This run uses the ASAP7 PDK with modified .lib files. The gates' delay, capacitance and power values were changed, so the results differ from those of the original ASAP7. The other PDK files (.lef, .gds, wire RC) are unchanged.

File: config.mk
export PLATFORM = asap7
export DESIGN_NAME = div_result_fifo
export DESIGN_NICKNAME = d
export VERILOG_FILES = /design/src/rtl/div_result_fifo.sv
export SDC_FILE = /design/constraint.sdc
export NUM_CORES = 1
export LEC_CHECK = 0
export ABC_CLOCK_PERIOD_IN_PS = 530
export BUFFER_PORTS_ARGS = -buffer_cell BUFx4_ASAP7_75t_R
export CAP_MARGIN = 20
export CORE_ASPECT_RATIO = 0.6
export CORE_MARGIN = 1
export CORE_UTILIZATION = 57
export CORNER = TC
export DETAILED_ROUTE_END_ITERATION = 6
export PLACE_DENSITY = 0.8
export SLEW_MARGIN = 20
export SYNTH_ARGS = -nofsm -noshare
export SYNTH_HDL_FRONTEND = slang
export SYNTH_SLANG_ARGS = --single-unit
export TC_NLDM_LIB_FILES = /design/modified/asap7sc7p5t_AO_RVT_TT_nldm_211120.lib /design/modified/asap7sc7p5t_INVBUF_RVT_TT_nldm_220122.lib /design/modified/asap7sc7p5t_OA_RVT_TT_nldm_211120.lib /design/modified/asap7sc7p5t_SIMPLE_RVT_TT_nldm_211120.lib /design/modified/asap7sc7p5t_SEQ_RVT_TT_nldm_220123.lib
File: constraint.sdc
# times in ps, capacitances in fF
create_clock -name clk -period 530 [get_ports clk]
set_input_delay 106 -clock clk [delete_from_list [all_inputs] [get_ports clk]]
set_output_delay 106 -clock clk [all_outputs]
set_load 5 [all_outputs]
File: src/rtl/div_result_fifo.sv
// div_result_fifo: flags divider results (divide-by-zero, quotient overflow) and buffers them in a show-ahead FIFO
module div_result_fifo #(
    parameter int DEPTH = 4,
    parameter int CNT_W = 8
) (
    input  logic                     clk,
    input  logic                     rst,
    input  logic                     in_valid,
    output logic                     in_ready,
    input  logic [7:0]               in_dividend,
    input  logic [7:0]               in_divisor,
    input  logic [7:0]               in_result,
    output logic                     out_valid,
    input  logic                     out_ready,
    output logic [7:0]               out_data,
    output logic                     out_dz,
    output logic                     out_ovf,
    output logic [$clog2(DEPTH):0]   level,
    output logic [CNT_W-1:0]         err_count
);
    localparam int AW = $clog2(DEPTH);
    localparam logic [AW:0] FULL = (AW+1)'(DEPTH);
    logic [9:0] mem [DEPTH];
    logic [AW-1:0] wp, rp;
    logic dz, ovf, push, pop;
    always_comb begin
        dz = in_divisor == 8'd0;
        ovf = !dz && ({4'b0, in_dividend} >= {in_divisor, 4'b0});
        in_ready = !rst && level != FULL;
        out_valid = level != '0;
        push = in_valid && in_ready;
        pop = out_valid && out_ready && !rst;
        {out_data, out_dz, out_ovf} = mem[rp];
    end
    always_ff @(posedge clk)
        if (push) mem[wp] <= {dz ? 8'hFF : in_result, dz, ovf};
    always_ff @(posedge clk) begin
        if (rst) begin
            wp <= '0;
            rp <= '0;
            level <= '0;
            err_count <= '0;
        end else begin
            wp <= wp + AW'(push);
            rp <= rp + AW'(pop);
            level <= level + (AW+1)'(push) - (AW+1)'(pop);
            if (push && (dz || ovf) && err_count != '1) err_count <= err_count + CNT_W'(1);
        end
    end
endmodule

File: asap7_excerpts/config.mk
# Excerpt of asap7/config.mk
# The design's config.mk overrides what is set with ?=.
export DONT_USE_CELLS          = *x1p*_ASAP7* *xp*_ASAP7*
export DONT_USE_CELLS          += SDF* ICG*
export IO_PLACER_H             ?= M4
export IO_PLACER_V             ?= M5
export MIN_ROUTING_LAYER       ?= M2
export MIN_CLK_ROUTING_LAYER   ?= M4
export MAX_ROUTING_LAYER       ?= M7
File: asap7_excerpts/tech.lef
# Excerpt of asap7/lef/asap7_tech_1x_201209.lef
LAYER M2
  TYPE ROUTING ;
  DIRECTION HORIZONTAL ;
  WIDTH 0.018 ;
  PITCH 0.045 0.036 ;
END M2
LAYER M3
  TYPE ROUTING ;
  DIRECTION VERTICAL ;
  PITCH 0.036 ;
  WIDTH 0.018 ;
END M3
LAYER M4
  TYPE ROUTING ;
  DIRECTION HORIZONTAL ;
  PITCH 0.048 ;
  WIDTH 0.024 ;
END M4
LAYER M5
  TYPE ROUTING ;
  DIRECTION VERTICAL ;
  PITCH 0.048 ;
  WIDTH 0.024 ;
END M5
LAYER M6
  TYPE ROUTING ;
  DIRECTION HORIZONTAL ;
  PITCH 0.064 ;
  WIDTH 0.032 ;
END M6
LAYER M7
  TYPE ROUTING ;
  DIRECTION VERTICAL ;
  PITCH 0.064 ;
  WIDTH 0.032 ;
  TYPE ROUTING ;
  DIRECTION VERTICAL ;
END M7
# Excerpt of asap7/lef/asap7sc7p5t_28_R_1x_220121a.lef
SITE asap7sc7p5t
  CLASS CORE ;
  SIZE 0.054 BY 0.270 ;
END asap7sc7p5t
File: asap7_excerpts/setRC.tcl
# Excerpt of asap7/setRC.tcl
# kohm/um and fF/um, for estimates until the routed wires are extracted.
set_layer_rc -layer M2 -resistance 4.62311E-02 -capacitance 1.84542E-01
set_layer_rc -layer M3 -resistance 3.63251E-02 -capacitance 1.53955E-01
set_layer_rc -layer M4 -resistance 2.03083E-02 -capacitance 1.89434E-01
set_layer_rc -layer M5 -resistance 1.93005E-02 -capacitance 1.71593E-01
set_layer_rc -layer M6 -resistance 1.18619E-02 -capacitance 1.76146E-01
set_layer_rc -layer M7 -resistance 1.25311E-02 -capacitance 1.47030E-01
set_wire_rc -signal -resistance 3.23151E-02 -capacitance 1.73323E-01
set_wire_rc -clock -resistance 5.13971E-02 -capacitance 1.44549E-01
File: asap7_excerpts/modified/cells.lib
/* Modified .lib (not the original ASAP7 values) */
/* Excerpt of the modified library that the flow read. Cells: for some kinds of gate, the type with
   the most instances after synthesis of run 1. It also covers part of the worst setup path after
   synthesis of run 1. Delay tables are given for some arcs of that path, cut to the rows and
   columns near its slews and loads. Where several tables fit an arc's edges, the slowest sets its
   delay; tables that set no delay on this path are left out. Further tables are examples, with
   their first few index points only. Units and nominal conditions, the same in each file, are given
   once. Other cells, attributes and tables are omitted. */
/* /design/modified/asap7sc7p5t_AO_RVT_TT_nldm_211120.lib (modified) */
library (asap7sc7p5t_AO_RVT_TT_nldm_211120) {
  delay_model : table_lookup;
  capacitive_load_unit (1,ff);
  leakage_power_unit : "1pW";
  time_unit : "1ps";
  voltage_unit : "1V";
  nom_voltage : 0.7;
  lu_table_template (delay_template_7x7_x1) {
    variable_1 : input_net_transition;
    variable_2 : total_output_net_capacitance;
  }
  cell (AO21x1_ASAP7_75t_R) {
    area : 0.08748;
    leakage_power () {
      value : 59.4532;
    }
    pin (Y) {
      direction : output;
      function : "(A1 * A2) + (B)";
      timing () {
        related_pin : "A1";
        timing_sense : positive_unate;
        timing_type : combinational;
        cell_fall (delay_template_7x7_x1) {
          index_1 ("40, 80, 160");
          index_2 ("0.72, 1.44");
          values ( \
            "44.5802, 49.2485", \
            "55.7638, 60.6299", \
            "71.4467, 76.6259" \
          );
        }
      }
    }
    pin (A1) {
      direction : input;
      capacitance : 0.622748;
    }
    pin (A2) {
      direction : input;
      capacitance : 0.638422;
    }
    pin (B) {
      direction : input;
      capacitance : 0.639225;
    }
  }
}
/* /design/modified/asap7sc7p5t_INVBUF_RVT_TT_nldm_220122.lib (modified) */
library (asap7sc7p5t_INVBUF_RVT_TT_nldm_211120) {
  lu_table_template (delay_template_7x7_x1) {
    variable_1 : input_net_transition;
    variable_2 : total_output_net_capacitance;
  }
  cell (BUFx2_ASAP7_75t_R) {
    area : 0.0729;
    leakage_power () {
      value : 87.3126;
    }
    pin (Y) {
      direction : output;
      function : "A";
      timing () {
        related_pin : "A";
        timing_sense : positive_unate;
        timing_type : combinational;
        cell_fall (delay_template_7x7_x1) {
          index_1 ("10, 20");
          index_2 ("2.88, 5.76, 11.52");
          values ( \
            "23.9214, 29.3427, 39.3118", \
            "27.6237, 32.976, 43.0501" \
          );
        }
      }
    }
    pin (A) {
      direction : input;
      capacitance : 0.699905;
    }
  }
  cell (INVx1_ASAP7_75t_R) {
    area : 0.04374;
    leakage_power () {
      value : 24.5562;
    }
    pin (Y) {
      direction : output;
      function : "!A";
      timing () {
        related_pin : "A";
        timing_sense : negative_unate;
        timing_type : combinational;
        cell_rise (delay_template_7x7_x1) {
          index_1 ("10, 20");
          index_2 ("0.72, 1.44, 2.88, 5.76");
          values ( \
            "10.1783, 13.5906, 20.2561, 33.6235", \
            "13.564, 17.8643, 24.7626, 37.9753" \
          );
        }
      }
    }
    pin (A) {
      direction : input;
      capacitance : 0.737714;
    }
  }
}
/* /design/modified/asap7sc7p5t_OA_RVT_TT_nldm_211120.lib (modified) */
library (asap7sc7p5t_OA_RVT_TT_nldm_211120) {
  lu_table_template (delay_template_7x7_x1) {
    variable_1 : input_net_transition;
    variable_2 : total_output_net_capacitance;
  }
  power_lut_template (power_template_7x7_x1) {
    variable_1 : input_transition_time;
    variable_2 : total_output_net_capacitance;
  }
  cell (OA211x2_ASAP7_75t_R) {
    area : 0.11664;
    pin (Y) {
      direction : output;
      function : "(A1 * B * C) + (A2 * B * C)";
      timing () {
        related_pin : "C";
        timing_sense : positive_unate;
        timing_type : combinational;
        when : "(A1 * A2 * B)";
        cell_fall (delay_template_7x7_x1) {
          index_1 ("5, 10");
          index_2 ("1.44, 2.88");
          values ( \
            "45.5171, 50.5047", \
            "47.5369, 52.5535" \
          );
        }
      }
    }
    pin (A1) {
      direction : input;
      capacitance : 0.673567;
    }
    pin (A2) {
      direction : input;
      capacitance : 0.713333;
    }
    pin (B) {
      direction : input;
      capacitance : 0.543461;
    }
    pin (C) {
      direction : input;
      capacitance : 0.558147;
    }
  }
  cell (OA21x2_ASAP7_75t_R) {
    area : 0.10206;
    leakage_power () {
      value : 115.584;
    }
    pin (Y) {
      direction : output;
      function : "(A1 * B) + (A2 * B)";
      internal_power () {
        related_pin : "B";
        when : "(!A1 * A2)";
        rise_power (power_template_7x7_x1) {
          index_1 ("5, 10");
          index_2 ("1.44, 2.88, 5.76");
          values ( \
            "0.144171, 0.151138, 0.158206", \
            "0.141097, 0.147854, 0.155103" \
          );
        }
      }
    }
    pin (A1) {
      direction : input;
      capacitance : 0.765464;
    }
    pin (A2) {
      direction : input;
      capacitance : 0.80715;
    }
    pin (B) {
      direction : input;
      capacitance : 0.790263;
    }
  }
}
/* /design/modified/asap7sc7p5t_SIMPLE_RVT_TT_nldm_211120.lib (modified) */
library (asap7sc7p5t_SIMPLE_RVT_TT_nldm_211120) {
  lu_table_template (delay_template_7x7_x1) {
    variable_1 : input_net_transition;
    variable_2 : total_output_net_capacitance;
  }
  power_lut_template (power_template_7x7_x1) {
    variable_1 : input_transition_time;
    variable_2 : total_output_net_capacitance;
  }
  cell (AND2x2_ASAP7_75t_R) {
    area : 0.08748;
    pin (Y) {
      direction : output;
      function : "(A * B)";
      timing () {
        related_pin : "B";
        timing_sense : positive_unate;
        timing_type : combinational;
        cell_rise (delay_template_7x7_x1) {
          index_1 ("5, 10");
          index_2 ("1.44, 2.88, 5.76");
          values ( \
            "28.8872, 34.2696, 43.646", \
            "31.3526, 36.7246, 46.0677" \
          );
        }
      }
    }
    pin (A) {
      direction : input;
      capacitance : 0.468826;
    }
    pin (B) {
      direction : input;
      capacitance : 0.510532;
    }
  }
  cell (AND3x1_ASAP7_75t_R) {
    area : 0.08748;
    leakage_power () {
      value : 60.456;
    }
    pin (Y) {
      direction : output;
      function : "(A * B * C)";
    }
    pin (A) {
      direction : input;
      capacitance : 0.572062;
    }
    pin (B) {
      direction : input;
      capacitance : 0.536425;
    }
    pin (C) {
      direction : input;
      capacitance : 0.535721;
    }
  }
  cell (FAx1_ASAP7_75t_R) {
    area : 0.20412;
    leakage_power () {
      value : 95.4851;
    }
    pin (CON) {
      direction : output;
      function : "(!A * !B) + (!A * !CI) + (!B * !CI)";
      timing () {
        related_pin : "CI";
        timing_sense : negative_unate;
        timing_type : combinational;
        when : "(A * !B)";
        cell_fall (delay_template_7x7_x1) {
          index_1 ("20, 40");
          index_2 ("0.72, 1.44");
          values ( \
            "25.684, 31.5508", \
            "33.2406, 40.3633" \
          );
        }
      }
    }
    pin (SN) {
      direction : output;
      function : "(A * B * !CI) + (A * !B * CI) + (!A * B * CI) + (!A * !B * !CI)";
    }
    pin (A) {
      direction : input;
      capacitance : 2.42986;
    }
    pin (B) {
      direction : input;
      capacitance : 2.65562;
    }
    pin (CI) {
      direction : input;
      capacitance : 1.98763;
    }
  }
  cell (NAND2x1_ASAP7_75t_R) {
    area : 0.08748;
    leakage_power () {
      value : 53.8289;
    }
    pin (Y) {
      direction : output;
      function : "(!A) + (!B)";
      timing () {
        related_pin : "A";
        timing_sense : negative_unate;
        timing_type : combinational;
        cell_rise (delay_template_7x7_x1) {
          index_1 ("5, 10, 20");
          index_2 ("0.72, 1.44, 2.88");
          values ( \
            "9.33939, 12.0072, 17.2105", \
            "10.8833, 13.6386, 18.8246", \
            "14.1756, 16.879, 22.1293" \
          );
        }
      }
      internal_power () {
        related_pin : "B";
        rise_power (power_template_7x7_x1) {
          index_1 ("5, 10");
          index_2 ("0.72, 1.44");
          values ( \
            "0.219101, 0.227817", \
            "0.210482, 0.21731" \
          );
        }
      }
    }
    pin (A) {
      direction : input;
      capacitance : 0.990183;
    }
    pin (B) {
      direction : input;
      capacitance : 0.990331;
    }
  }
  cell (NOR2x1_ASAP7_75t_R) {
    area : 0.08748;
    leakage_power () {
      value : 42.6727;
    }
    pin (Y) {
      direction : output;
      function : "(!A * !B)";
      timing () {
        related_pin : "A";
        timing_sense : negative_unate;
        timing_type : combinational;
        cell_rise (delay_template_7x7_x1) {
          index_1 ("5, 10");
          index_2 ("0.72, 1.44");
          values ( \
            "13.1995, 17.1897", \
            "15.338, 19.3596" \
          );
        }
      }
    }
    pin (A) {
      direction : input;
      capacitance : 1.05143;
    }
    pin (B) {
      direction : input;
      capacitance : 1.06804;
    }
  }
  cell (OR2x2_ASAP7_75t_R) {
    area : 0.08748;
    leakage_power () {
      value : 54.067;
    }
    pin (Y) {
      direction : output;
      function : "(A) + (B)";
    }
    pin (A) {
      direction : input;
      capacitance : 0.638463;
    }
    pin (B) {
      direction : input;
      capacitance : 0.656163;
    }
  }
  cell (OR3x1_ASAP7_75t_R) {
    area : 0.08748;
    pin (Y) {
      direction : output;
      function : "(A) + (B) + (C)";
      timing () {
        related_pin : "C";
        timing_sense : positive_unate;
        timing_type : combinational;
        cell_fall (delay_template_7x7_x1) {
          index_1 ("20, 40, 80");
          index_2 ("2.88, 5.76");
          values ( \
            "57.7655, 72.3858", \
            "63.1108, 77.6899", \
            "71.1223, 85.9547" \
          );
        }
      }
    }
    pin (A) {
      direction : input;
      capacitance : 0.745301;
    }
    pin (B) {
      direction : input;
      capacitance : 0.696858;
    }
    pin (C) {
      direction : input;
      capacitance : 0.697218;
    }
  }
  cell (XNOR2x2_ASAP7_75t_R) {
    area : 0.16038;
    leakage_power () {
      value : 101.711;
    }
    pin (Y) {
      direction : output;
      function : "(A * B) + (!A * !B)";
      timing () {
        related_pin : "B";
        timing_sense : negative_unate;
        timing_type : combinational;
        when : "!A";
        cell_rise (delay_template_7x7_x1) {
          index_1 ("10, 20");
          index_2 ("1.44, 2.88");
          values ( \
            "32.1164, 35.6592", \
            "35.34, 38.9096" \
          );
        }
      }
    }
    pin (A) {
      direction : input;
      capacitance : 1.03101;
    }
    pin (B) {
      direction : input;
      capacitance : 0.996769;
    }
  }
}
/* /design/modified/asap7sc7p5t_SEQ_RVT_TT_nldm_220123.lib (modified) */
library (asap7sc7p5t_SEQ_RVT_TT_nldm_220123) {
  lu_table_template (delay_template_7x7) {
    variable_1 : input_net_transition;
    variable_2 : total_output_net_capacitance;
  }
  power_lut_template (passive_power_template_7x1) {
    variable_1 : input_transition_time;
  }
  cell (DFFHQNx1_ASAP7_75t_R) {
    area : 0.2916;
    leakage_power () {
      value : 96.4895;
    }
    pin (QN) {
      direction : output;
      function : "IQN";
      timing () {
        related_pin : "CLK";
        timing_sense : non_unate;
        timing_type : rising_edge;
        cell_rise (delay_template_7x7) {
          index_1 ("5, 10, 20");
          index_2 ("0.72, 1.44");
          values ( \
            "43.6036, 48.1354", \
            "45.2085, 49.7454", \
            "48.2387, 52.7769" \
          );
        }
      }
    }
    pin (CLK) {
      direction : input;
      capacitance : 0.655136;
      internal_power () {
        when : "(!D * !QN)";
        fall_power (passive_power_template_7x1) {
          index_1 ("5, 10");
          values ( \
            "0.74025, 0.735822" \
          );
        }
      }
    }
    pin (D) {
      direction : input;
      capacitance : 0.771174;
    }
    ff (IQN,IQNN) {
      clocked_on : "CLK";
      next_state : "!D";
    }
  }
}
Results with the modified .lib:
-- Word-level counts from Yosys, hierarchy flattened
Memory sizes are Yosys's and may differ from the RTL's. A register that Yosys moved wholly into a read port is not among the register bits.
Cells that the tools add are included.
- $add $sub $neg: 5
- $lt $le $gt $ge: 1
- equality and inequality tests: 2
- multiplexer cells: 4
- reduce and logical (&&, ||, !) cells: 12
- operators with widths (operator ; count):
    $ge 8x12->1 ; 1
    $add 8x1->8 const B ; 1
    $logic_not 8->1 ; 1
    $mux 8 ; 1
    $ne 8x8->1 const B ; 1
    $logic_and 1x1->1 ; 7
    $add 2x1->2 ; 2
    $add 3x1->3 ; 1
    $ne 3x3->1 const B ; 1
    $reduce_bool 3->1 ; 1
    $sub 3x1->3 ; 1
    $logic_not 1->1 ; 2
    $mux 1 ; 2
    $mux 2 ; 1
    $logic_or 1x1->1 ; 1
- bits in registers: 15
- bits in writable memories: 40
- input bits: 28
- output and inout port bits: 23
- word-level logic and storage cells: 29
- memories kept: 1
- memories (memory ; words ; width ; rd ports ; clocked after memory_dff ; wr ports ; RTL line ; RTL):
    mem ; 4 ; 10 ; 1 ; 1 ; 1 ; 23 ; logic [9:0] mem [DEPTH];

-- Depth between registers and ports, before layout
Gate-level depths: netlist of run 1.
- depth after elaboration: 6
- gate-level depth with buffers: 10
- mapped depth without buffers: 10

-- Worst setup path after synthesis of run 1
OpenSTA, ideal clock, no wires.
- kind: input to register
- start: input rst
- end: register level[2]
- setup time: 19.2 ps
- arrival: 440.0 ps
- required time: 510.8 ps
- setup slack: 70.8 ps
- stages on the path: 10
- path buffers: 1
- cells stage by stage: INVx3 -> OA211x2 -> BUFx2 -> OR3x1 -> AO21x1 -> INVx1 -> FAx1 -> XNOR2x2 -> XNOR2x2 -> AND2x2
- cells in the longest elaborated chain, start to end: 5
- elaborated cells on any way between the ends: 6
- classes of those cells: 2 x add/sub; 4 x reduce/logical
- RTL lines (item ; RTL line ; RTL):
    from (decl) ; 7 ; input logic rst,
    $logic_not 1->1 ; 29, 32 ;
    $logic_and 1x1->1 ; 29 ; in_ready = !rst && level != FULL;
    $logic_and 1x1->1 ; 31 ; push = in_valid && in_ready;
    $add 3x1->3 ; 46 ; level <= level + (AW+1)'(push) - (AW+1)'(pop);
    $sub 3x1->3 ; 46 ;
    to (signal assigned) ; 46 ;
    to (decl) ; 18 ; output logic [$clog2(DEPTH):0] level,
Parallel ways exist; a longest one is shown, timed or not.
A chain may end at the register's enable or synchronous reset.

-- Use of the excerpt's cells after synthesis of run 1
- cells by type (cell ; count ; total area (µm²)):
    DFFHQNx1 ; 55 ; 16.038
    NAND2x1 ; 54 ; 4.724
    OA21x2 ; 41 ; 4.184
    INVx1 ; 38 ; 1.662
    AO21x1 ; 29 ; 2.537
    BUFx2 ; 17 ; 1.239
    NOR2x1 ; 13 ; 1.137
    OR2x2 ; 13 ; 1.137
    OA211x2 ; 12 ; 1.400
    OR3x1 ; 8 ; 0.700
    XNOR2x2 ; 6 ; 0.962
    AND3x1 ; 6 ; 0.525
    AND2x2 ; 5 ; 0.437
    FAx1 ; 1 ; 0.204
    other types (17) ; 33 ; 4.330
    total ; 331 ; 41.218

-- Worst setup path after synthesis of run 1, arc by arc
OpenSTA, ideal clock, no wires.
- kind: input to register
- arrival at the input port: 106.0 ps
- arc by arc (cell ; pins ; edge in and out ; input slew (ps) ; fanout ; output load (fF) ; cell delay (ps)):
    INVx3 ; A->Y ; rise->fall ; 0.0 ; 4 ; 2.57 ; 5.4
    OA211x2 ; C->Y ; fall->fall ; 7.5 ; 1 ; 0.70 ; 43.9
    BUFx2 ; A->Y ; fall->fall ; 16.1 ; 8 ; 7.39 ; 34.4
    OR3x1 ; C->Y ; fall->fall ; 29.9 ; 2 ; 3.27 ; 62.4
    AO21x1 ; A1->Y ; fall->fall ; 40.8 ; 1 ; 0.74 ; 44.9
    INVx1 ; A->Y ; fall->rise ; 16.1 ; 1 ; 1.98 ; 18.8
    FAx1 ; CI->CON ; rise->fall ; 24.9 ; 1 ; 0.89 ; 29.0
    XNOR2x2 ; B->Y ; fall->fall ; 42.6 ; 1 ; 0.89 ; 36.2
    XNOR2x2 ; B->Y ; fall->rise ; 11.5 ; 1 ; 0.51 ; 30.3
    AND2x2 ; B->Y ; rise->rise ; 9.8 ; 1 ; 0.77 ; 28.8
- arrival: 440.0 ps
- required time: 510.8 ps
- setup slack: 70.8 ps

Results with the modified .lib:
==> results of run 1 <==
metal layers:
layer	vias to the layer above	global-route usage
M1	1173	-
M2	1511	0.198
M3	128	0.136
M4	28	0.0287
M5	2	0.0192
M6	0	0
M7	-	0
power by group:
| group | total, mW | internal, mW | switching (mW) |
|---|---|---|---|
| clock network | 0.0788 | 0.0238 | 0.0550 |
| logic | 0.258 | 0.138 | 0.120 |
| registers | 0.267 | 0.237 | 0.0296 |
critical path, delay by kind of cell (launching register included):
kind,cells,cell delay [ps]
AOI/OAI and AO/OA,2,84
buffers and inverters,2,103
DFF,1,54
and+or+nand+nor,1,36
logic make-up after synthesis:
kind of cell               count (synthesis)
buffers and inverters                     58
xor gates and xnor gates                   6
adders and majority gates                  1
AOI/OAI and AO/OA                         96
and+or+nand+nor                          115
DFF                                       55
synthesized netlist by cell type (6+ instances only):
cell type / instances / area, sq um
DFFHQNx1: 55 / 16.0
INVx1: 38 / 1.66
OR2x2: 13 / 1.14
BUFx2: 17 / 1.24
AND3x1: 6 / 0.525
NOR2x1: 13 / 1.14
AO21x1: 29 / 2.54
XNOR2x2: 6 / 0.962
NAND2x1: 54 / 4.72
OA21x2: 41 / 4.18
OA211x2: 12 / 1.40
OR3x1: 8 / 0.700
sequential cells by signal, summed over array words and instances, names as in the netlist:
register / count
level: 3
mem: 40
rp: 2
err_count: 8
wp: 2
metrics by stage:
step / setup WS, ps / std cells
6_report: 68.3 / 421
5_1_grt: 50.3 / 421
4_1_cts: 71.2 / 421
3_5_place_dp: 37.1 / 413
3_3_place_gp: 40.4 / 413
2_1_floorplan: 70.8 / 331
cell usage in the layout (no fill, tap or decap), drive strengths merged, types with 2 or more instances in the layout:
cell type,count
OAI21,3
NAND2,54
OR4,7
AOI21,5
OR3,9
AO211,2
DFFHQN,55
OR2,13
OR5,2
AND3,8
AND2,5
AO31,2
OA21,41
AO21,29
OA211,12
BUF,58
AND4,2
NOR2,13
INV,42
XNOR2,6
area by class of cell:
class | instances | area share
clock buffers | 5 | 0.0108
clock inverters | 3 | 0.00710
inverters | 39 | 0.0367
multi-input cells | 218 | 0.464
flip-flops and latches | 55 | 0.340
well taps | 48 | 0.0296
repair buffers | 53 | 0.112
how the worst max path moves through the flow:
stage,start,end,slack (ps),depth (start not counted)
3_5_place_dp,rst,level[2]$_SDFF_PP0_,37,10
6_report,rp[1]$_SDFF_PP0_,out_dz,68,5
5_1_grt,rp[1]$_SDFF_PP0_,out_dz,50,5
2_1_floorplan,rst,level[2]$_SDFF_PP0_,71,10
4_1_cts,rp[1]$_SDFF_PP0_,out_dz,71,5
3_3_place_gp,rst,level[2]$_SDFF_PP0_,40,10
==> metrics.txt, run 1 <==
max-slew violations=0; Clock Latency Late Sink=67 ps; reg2reg end=level[2]$_SDFF_PP0_; Tcrit/Tclk final=0.871; total global routing overflow=0; Hold Startpoint=err_count[7]$_SDFFE_PP0P_; initial core utilization=0.583; Worst-path clk slew=39 ps; Core Footprint=70.7 sq um; Rows=24; routed len/inst=1.63 microns; final setup fails=0; highest-delay cell along the critical path=BUFx3; GPL Wtd Cong=0.513; post-cts gate resize count=0; post-route ant nets=0; CTS root buffer=BUFx4; Hold Path End=err_count[7]$_SDFFE_PP0P_; Seq/Total Area, Yosys=0.389; total power=604 uW; Async S/R FF share, synth=0; unrepaired setup endpoints after global routing=false; CTS Buf Count=5; Mapped Area=41.2 sq um; register cell area after layout=16.0 sq um; final WL=686 microns; Mapped Avg Cell Area=0.125 sq um; RR Startpoint=level[1]$_SDFF_PP0_; ant diodes=0; H-Tree Depth=2; DRC Markers=0; Syn Nets=360; number of vias per cell=6.75; # hold bufs at CTS=0; Fmax achieved=2170 MHz; Worst Setup Path Type=register to output pin; crit-path most repeated cell=AO21x1; complex-gate fraction of the synthesized area=0.250; Worst Tran Pin Value=150 ps; Area Growth Syn to Fin=14.6%; I/O Buffers=46; multi-input logic area=21.9 sq um; first-pass GRT wire length=1.16 mm; DRT Pass-1 Iters=2; # IOs=51; Max VDD drop=6.27 mV; simple-gate portion of the synthesized area=0.253; post-synthesis register bit count=55; Worst Hold Margin=62.6 ps; Max clock buf depth=2; Die W=13.0 microns; vias in the first global route=2656; largest net degree at the start of global routing=42; crit path time final=462 ps; Pleak=23.1 nW; wl on M2=308 microns; height of the die=8.59 microns; max_cap viols=0; final layout net count=401; layout cell share with drive strength beyond 1=0.402; arrival time at the worst endpoint=356 ps; flop2flop setup slack=102 ps; Post-CTS Setup Bufs=0; status=complete, no violations; Syn Inst Count=331; worst hold stages=1; CTS sink count=55; FF-to-FF path depth=10; final hold violations=0; final core occ=0.668; DR WL M4=64 microns; Initial DRC Count=59; Synth cell types=31; # fillers=418; full die area=111 sq um; critical path peak fanout=41; CP endpoint kind=output pin; setup_tns=0 ps; Slew HR=0.532; worst min-delay path class=register to register; dpl hpwl=495 microns; vias=2842; Synthesis Warnings=1; XOR/XNOR share of the synthesized area=0.0233; Top FF cell, synth=DFFHQNx1; Critical Path RT=424 ps; clk_skew=4.68 ps; M3 wire length=294 microns; Post-DP Area=46.4 sq um; Power Density=12800 mW/mm^2; largest family of logic cells by synthesized area=simple AND/OR/NAND/NOR gates; CP max stage delay=66 ps; post-route cell area=47.2 sq um; crit path launch type=register; CTS tree=done; crit-path cells=BUFx3 -> NOR2x1 -> AO21x1 -> AO21x1 -> BUFx4; Total GRT Usage=0.0782; adder-cell share of the synthesized area=0.00495
Power figures use the tool's default switching activity.
==> inputs of run 2 (changes only) <==
--- a/config.mk
+++ b/config.mk
@@ -5,7 +5,7 @@
 export SDC_FILE = /design/constraint.sdc
 export NUM_CORES = 1
 export LEC_CHECK = 0
-export ABC_CLOCK_PERIOD_IN_PS = 530
+export ABC_CLOCK_PERIOD_IN_PS = 427
 export BUFFER_PORTS_ARGS = -buffer_cell BUFx4_ASAP7_75t_R
 export CAP_MARGIN = 20
 export CORE_ASPECT_RATIO = 0.6
==> constraint.sdc (replaced) <==
# times in ps, capacitances in fF
create_clock -name clk -period 427 [get_ports clk]
set_input_delay 85.4 -clock clk [delete_from_list [all_inputs] [get_ports clk]]
set_output_delay 85.4 -clock clk [all_outputs]
set_load 5 [all_outputs]
Results with the modified .lib:
==> run 2 against run 1 <==
- die area unchanged
- utilization increased by 1.5 points
- power increased by 26%
- global-route usage increased by 0.44 points
- setup slack got worse by 53 ps
- combinational power increased by 29%
- critical path type unchanged
- largest cell class unchanged
==> metrics.txt, run 2 (synthesis gave the netlist of run 1 again) <==
status=complete, no violations; full die area=111 sq um; Max clock buf depth=2; final std cells w/o fill=428; total global routing overflow=0; vias=2897; CTS tree=done; crit path time final=412 ps; final core occ=0.683; Core Footprint=70.7 sq um; Tcrit/Tclk final=0.965; layout cell share with drive strength beyond 1=0.418; H-Tree Depth=2; max-slew violations=0; final hold violations=0; arrival time at the worst endpoint=327 ps; fin worst setup slack=14.8 ps; placed cells=420; CTS Buf Count=5; # fillers=390; Placement Setup Slack=2.76 ps; highest-delay cell along the critical path=DFFHQNx1; register bank with the most flops=mem; Slew HR=0.552; GPL Wtd Cong=0.532; final WL=732 microns; height of the die=8.59 microns; number of vias per cell=6.77; Worst-path clk slew=38 ps; Post-CTS Setup Bufs=0; routed len/inst=1.71 microns; final setup fails=0; Worst Setup Path Type=register to output pin; Clock Latency Late Sink=66 ps; worst min-delay path class=register to register; max_cap viols=0; critical path peak fanout=27; largest net degree at the start of global routing=28; post-route cell area=48.3 sq um; Total GRT Usage=0.0825; CTS root buffer=BUFx4; unrepaired setup endpoints after global routing=false; Worst Hold Margin=63.1 ps; vias in the first global route=2661; commonest non-fill, non-tap cell in the layout=DFFHQNx1; crit path launch type=register; Post-DP Area=47.2 sq um; CP max stage delay=58 ps; Fmax achieved=2430 MHz; dpl hpwl=545 microns; first-pass GRT wire length=1.22 mm; total power=761 uW; setup_tns=0 ps; CP endpoint kind=output pin; Area Growth Syn to Fin=17.2%; Initial DRC Count=29; Pleak=24.2 nW; Critical Path RT=342 ps; crit-path cells=BUFx4 -> NOR2x1 -> AO21x1 -> AO21x1 -> BUFx4; initial core utilization=0.583; post-route ant nets=0; DRT Pass-1 Iters=4; ant diodes=0; I/O Buffers=46; final layout net count=408; clk_skew=4.80 ps; Die W=13.0 microns; Power Density=15800 mW/mm^2; biggest regs=mem (40), err_count (8), level (3); Worst Tran Pin Value=143 ps; Max VDD drop=9.10 mV; # hold bufs at CTS=0; most frequent cells in the layout=DFFHQNx1 (55), NAND2x1 (54), BUFx4 (52), OA21x2 (41), INVx1 (36); # IOs=51; Rows=24; DRC Markers=0; max reg flops=40; CTS sink count=55
## run 2: worst paths after layout
check | start | to | slack, ps | cells past startpoint
worst max-delay path | rp[1]$_SDFF_PP0_ | out_data[2] | 15 | 5
worst min-delay path | err_count[7]$_SDFFE_PP0P_ | err_count[7]$_SDFFE_PP0P_ | 63 | 1
worst max register to register | level[0]$_SDFF_PP0_ | level[2]$_SDFF_PP0_ | 23 | 10
worst min register to register | err_count[7]$_SDFFE_PP0P_ | err_count[7]$_SDFFE_PP0P_ | 63 | 1
## run 2: area by class of cell
| cell class | instances | area, sq um | share of cell area |
|---|---|---|---|
| Tap cell | 48 | 1.40 | 0.0290 |
| Clock inverter | 2 | 0.408 | 0.00845 |
| Timing Repair Buffer | 60 | 6.05 | 0.125 |
| Sequential cell | 55 | 16.0 | 0.332 |
| Inverter | 39 | 1.76 | 0.0365 |
| Multi-Input combinational cell | 218 | 22.0 | 0.456 |
| Clock buffer | 6 | 0.627 | 0.0130 |
## run 2: report_power, final
group | switching [mW] | leakage, nW | internal [mW]
combinational | 0.155 | 18.5 | 0.178
sequential | 0.0367 | 5.13 | 0.294
clock | 0.0649 | 0.587 | 0.0326
## run 2: layer usage
metal,track usage,wire length [microns],vias to the layer above,share of wire
M3,0.150,332,159,0.45
M6,0,0,0,0
M7,0,0,-,0
M1,-,-,1187,-
M4,0.0276,58,38,0.079
M5,0.0192,18,0,0.025
M2,0.205,322,1513,0.44
## run 2: worst max-delay path, delay by kind of cell (launching register included)
family	cells	cell delay (ps)
buf+inv	2	91
compound gates	2	77
flops	1	58
simple gates	1	27
## run 2: timing repair
item,CTS,global route
endpoints found under the hold margin,0,0
gates resized for setup,0,2
setup endpoints to repair,0,4
==> inputs of run 3 (changes only) <==
--- a/config.mk
+++ b/config.mk
@@ -5,6 +5,7 @@
 export SDC_FILE = /design/constraint.sdc
 export NUM_CORES = 1
 export LEC_CHECK = 0
+export ABC_AREA = 1
 export ABC_CLOCK_PERIOD_IN_PS = 427
 export BUFFER_PORTS_ARGS = -buffer_cell BUFx4_ASAP7_75t_R
 export CAP_MARGIN = 20
@@ -14,7 +15,6 @@
 export CORNER = TC
 export DETAILED_ROUTE_END_ITERATION = 6
 export PLACE_DENSITY = 0.8
-export SLEW_MARGIN = 20
 export SYNTH_ARGS = -nofsm -noshare
 export SYNTH_HDL_FRONTEND = slang
 export SYNTH_SLANG_ARGS = --single-unit
Results with the modified .lib:
==> run 3 against run 2 <==
- power shrank 8.6%
- register-to-register slack lost 2 ps
- design area grew 3.6%
- critical path depth grew 11
- setup slack gained 5.8 ps
- sequential power shrank 3%
- critical path type is now register to register
- critical endpoint is now level[2]$_SDFF_PP0_
- largest cell class unchanged
==> metrics.txt, run 3 <==
post-synthesis register bit count=55; RR Startpoint=level[2]$_SDFF_PP0_; Die W=13.3 microns; commonest non-fill, non-tap cell in the layout=NAND2x1; Most Crowded Layer GR=M2; most frequent cell after synthesis=NAND2x1; Pleak=25.1 nW; Worst-path clk slew=38 ps; routed len/inst=1.55 microns; I/O Buffers=46; Combinational Power Share=0.396; status=complete, no violations; final WL=693 microns; max-slew violations=0; DRT Pass-1 Iters=3; Core Footprint=72.8 sq um; dpl hpwl=530 microns; full die area=117 sq um; ant diodes=0; Switching Fraction=0.335; Critical Path RT=485 ps; final layout net count=427; setup_tns=0 ps; switching power=233 uW; number of vias per cell=6.24; total global routing overflow=0; Seq/Total Area, Yosys=0.368; final setup fails=0; CTS tree=done; flop2flop setup slack=21 ps; crit path launch type=register; initial core utilization=0.599; top cell type's share of synthesized area=0.368; # hold bufs at CTS=0; GRT M4 Usage=0.0265; Clock power frac=0.141; CP max stage delay=72 ps; H-Tree Depth=2; Max VDD drop=7.74 mV; max_cap viols=0; biggest regs=mem (40), err_count (8), level (3); Power Density=13900 mW/mm^2; Initial DRC Count=59; Total GRT Usage=0.0758; Tcrit/Tclk final=0.952; Critical Path End=level[2]$_SDFF_PP0_; DRC Markers=0; worst min-delay path class=input port to register; reg2reg end=level[2]$_SDFF_PP0_; Syn Nets=380; Synth cell types=25; unrepaired setup endpoints after global routing=false; CP startpoint=level[2]$_SDFF_PP0_; Area contributors post-synth=DFFHQNx1 (37%), NAND2x1 (18%), AO21x1 (9.2%); Mapped Avg Cell Area=0.124 sq um; most frequent cells in the layout=NAND2x1 (88), DFFHQNx1 (55), BUFx4 (51), AO21x1 (46), OA21x2 (36); crit-path cells=NAND2x1 -> INVx1 -> NAND2x1 -> NAND2x1 -> INVx1 -> NAND2x1 -> INVx1 -> NAND2x2 -> OAI21x1 -> NAND2x1 -> INVx1 -> FAx1 -> AO21x1 -> INVx1 -> OAI21x1 -> INVx1; Flop pwr share=0.463; Worst Setup Path Type=register to register; Rows=24; final hold violations=0; register bank with the most flops=mem; worst hold stages=2; top post-synthesis cells by count=NAND2x1 (88), DFFHQNx1 (55), AO21x1 (46); CTS Buf Count=5; Pint=463 uW; Syn Inst Count=351; Max clock buf depth=2; Post-DP Area=49.2 sq um; FF-to-FF path depth=16; M2 Track Usage GR=0.194; vias=2790; GPL Wtd Cong=0.512; critical path peak fanout=3; vias in the first global route=2686; Post-CTS Setup Bufs=0; Fmax achieved=2460 MHz; first-pass GRT wire length=1.17 mm; Mapped Area=43.6 sq um; CTS root buffer=BUFx4; max reg flops=40; layout cell share with drive strength beyond 1=0.371; post-route ant nets=0; Top FF cell, synth=DFFHQNx1; crit path time final=406 ps; CTS sink count=55; # IOs=51; arrival time at the worst endpoint=464 ps; Synth area leader=DFFHQNx1; crit-path most repeated cell=INVx1; largest net degree at the start of global routing=23; Clock Latency Late Sink=66 ps; CP endpoint kind=register; Async S/R FF share, synth=0; Slew HR=0.645; post-route cell area=50.0 sq um; Synthesis Warnings=1; highest-delay cell along the critical path=DFFHQNx1; Area Growth Syn to Fin=14.7%; M3 Use GR=0.130; clk_skew=5.07 ps; Worst Tran Pin Value=113 ps; height of the die=8.78 microns
[run 3: cell count changes after synthesis, moves of 6 or more]
cell | before | now
AO21x1 | 29 | 46
BUFx2 | 17 | 10
INVx1 | 38 | 32
INVx2 | 0 | 14
NAND2x1 | 54 | 88
NAND3x1 | 0 | 13
OA211x2 | 12 | 0
OR3x1 | 8 | 1
XOR2x2 | 0 | 7
[run 3: worst max-delay path, delay by kind of cell, from the launching register on]
| family | cells | cell delay (ps) |
|---|---|---|
| AOI/OAI and AO/OA | 3 | 82 |
| adders and majority gates | 1 | 42 |
| buffers and inverters | 6 | 107 |
| DFF | 1 | 72 |
| and+or+nand+nor | 6 | 93 |
[run 3: stage by stage]
step | total power [mW] | utilization | worst slack [ps] | cells | hold slack, ps
6_report | 0.696 | 0.687 | 20.6 | 447 | 44.4
5_1_grt | 0.714 | 0.687 | 3.17 | 447 | 42.9
4_1_cts | 0.699 | 0.687 | 20.6 | 447 | 44.4
3_5_place_dp | 0.609 | 0.675 | 20.0 | 439 | 65.8
2_1_floorplan | 0.543 | - | 5.40 | 351 | 64.7
3_3_place_gp | 0.606 | 0.675 | 27.2 | 439 | 66.0
[run 3: what timing repair did]
item / CTS / global route
resized for setup: 1 / 0
hold endpoints to repair: 0 / 0
setup endpoints to repair: 10 / 0
[run 3: worst min path at each step]
stage                           to  slack [ps]                start
6_report       level[1]$_SDFF_PP0_          44                  rst
5_1_grt        level[1]$_SDFF_PP0_          43                  rst
4_1_cts        level[1]$_SDFF_PP0_          44                  rst
3_5_place_dp   mem[1][9]$_DFFE_PP_          66  mem[1][9]$_DFFE_PP_
3_3_place_gp   mem[3][2]$_DFFE_PP_          66  mem[3][2]$_DFFE_PP_
2_1_floorplan  mem[1][9]$_DFFE_PP_          65  mem[1][9]$_DFFE_PP_
[run 3: cell type report]
| class | instances | area [sq um] |
|---|---|---|
| Tap cell | 48 | 1.40 |
| Clock buffer | 6 | 0.627 |
| Timing Repair Buffer | 56 | 5.63 |
| Sequential cell | 55 | 16.0 |
| Clock inverter | 2 | 0.219 |
| Fill cell | 426 | 22.8 |
| Multi-Input combinational cell | 231 | 23.6 |
| Inverter | 49 | 2.48 |
[run 3: layer usage]
metal,share of wire,vias up,wire length [microns]
M7,0,-,0
M3,0.41,135,285
M2,0.46,1447,319
M1,-,1184,-
M6,0,0,0
M4,0.10,24,70
M5,0.026,0,18
[run 3: power groups by stage]
stage	logic (mW)	clock network [mW]	registers, mW
3_3_place_gp	0.274	0	0.332
2_1_floorplan	0.211	0	0.332
5_1_grt	0.286	0.103	0.325
6_report	0.276	0.0980	0.322
4_1_cts	0.277	0.0994	0.323
3_5_place_dp	0.276	0	0.332
[run 3: kinds of logic (layout without fill, tap and decap cells)]
logic type      Yosys count  in the layout  share of synthesized area
fa+ha+maj                 1              1                    0.00468
compound gates           88             88                      0.192
buf+inv                  65            113                     0.0906
flops                    55             55                      0.368
xor+xnor                  8              8                     0.0294
simple gates            134            134                      0.316
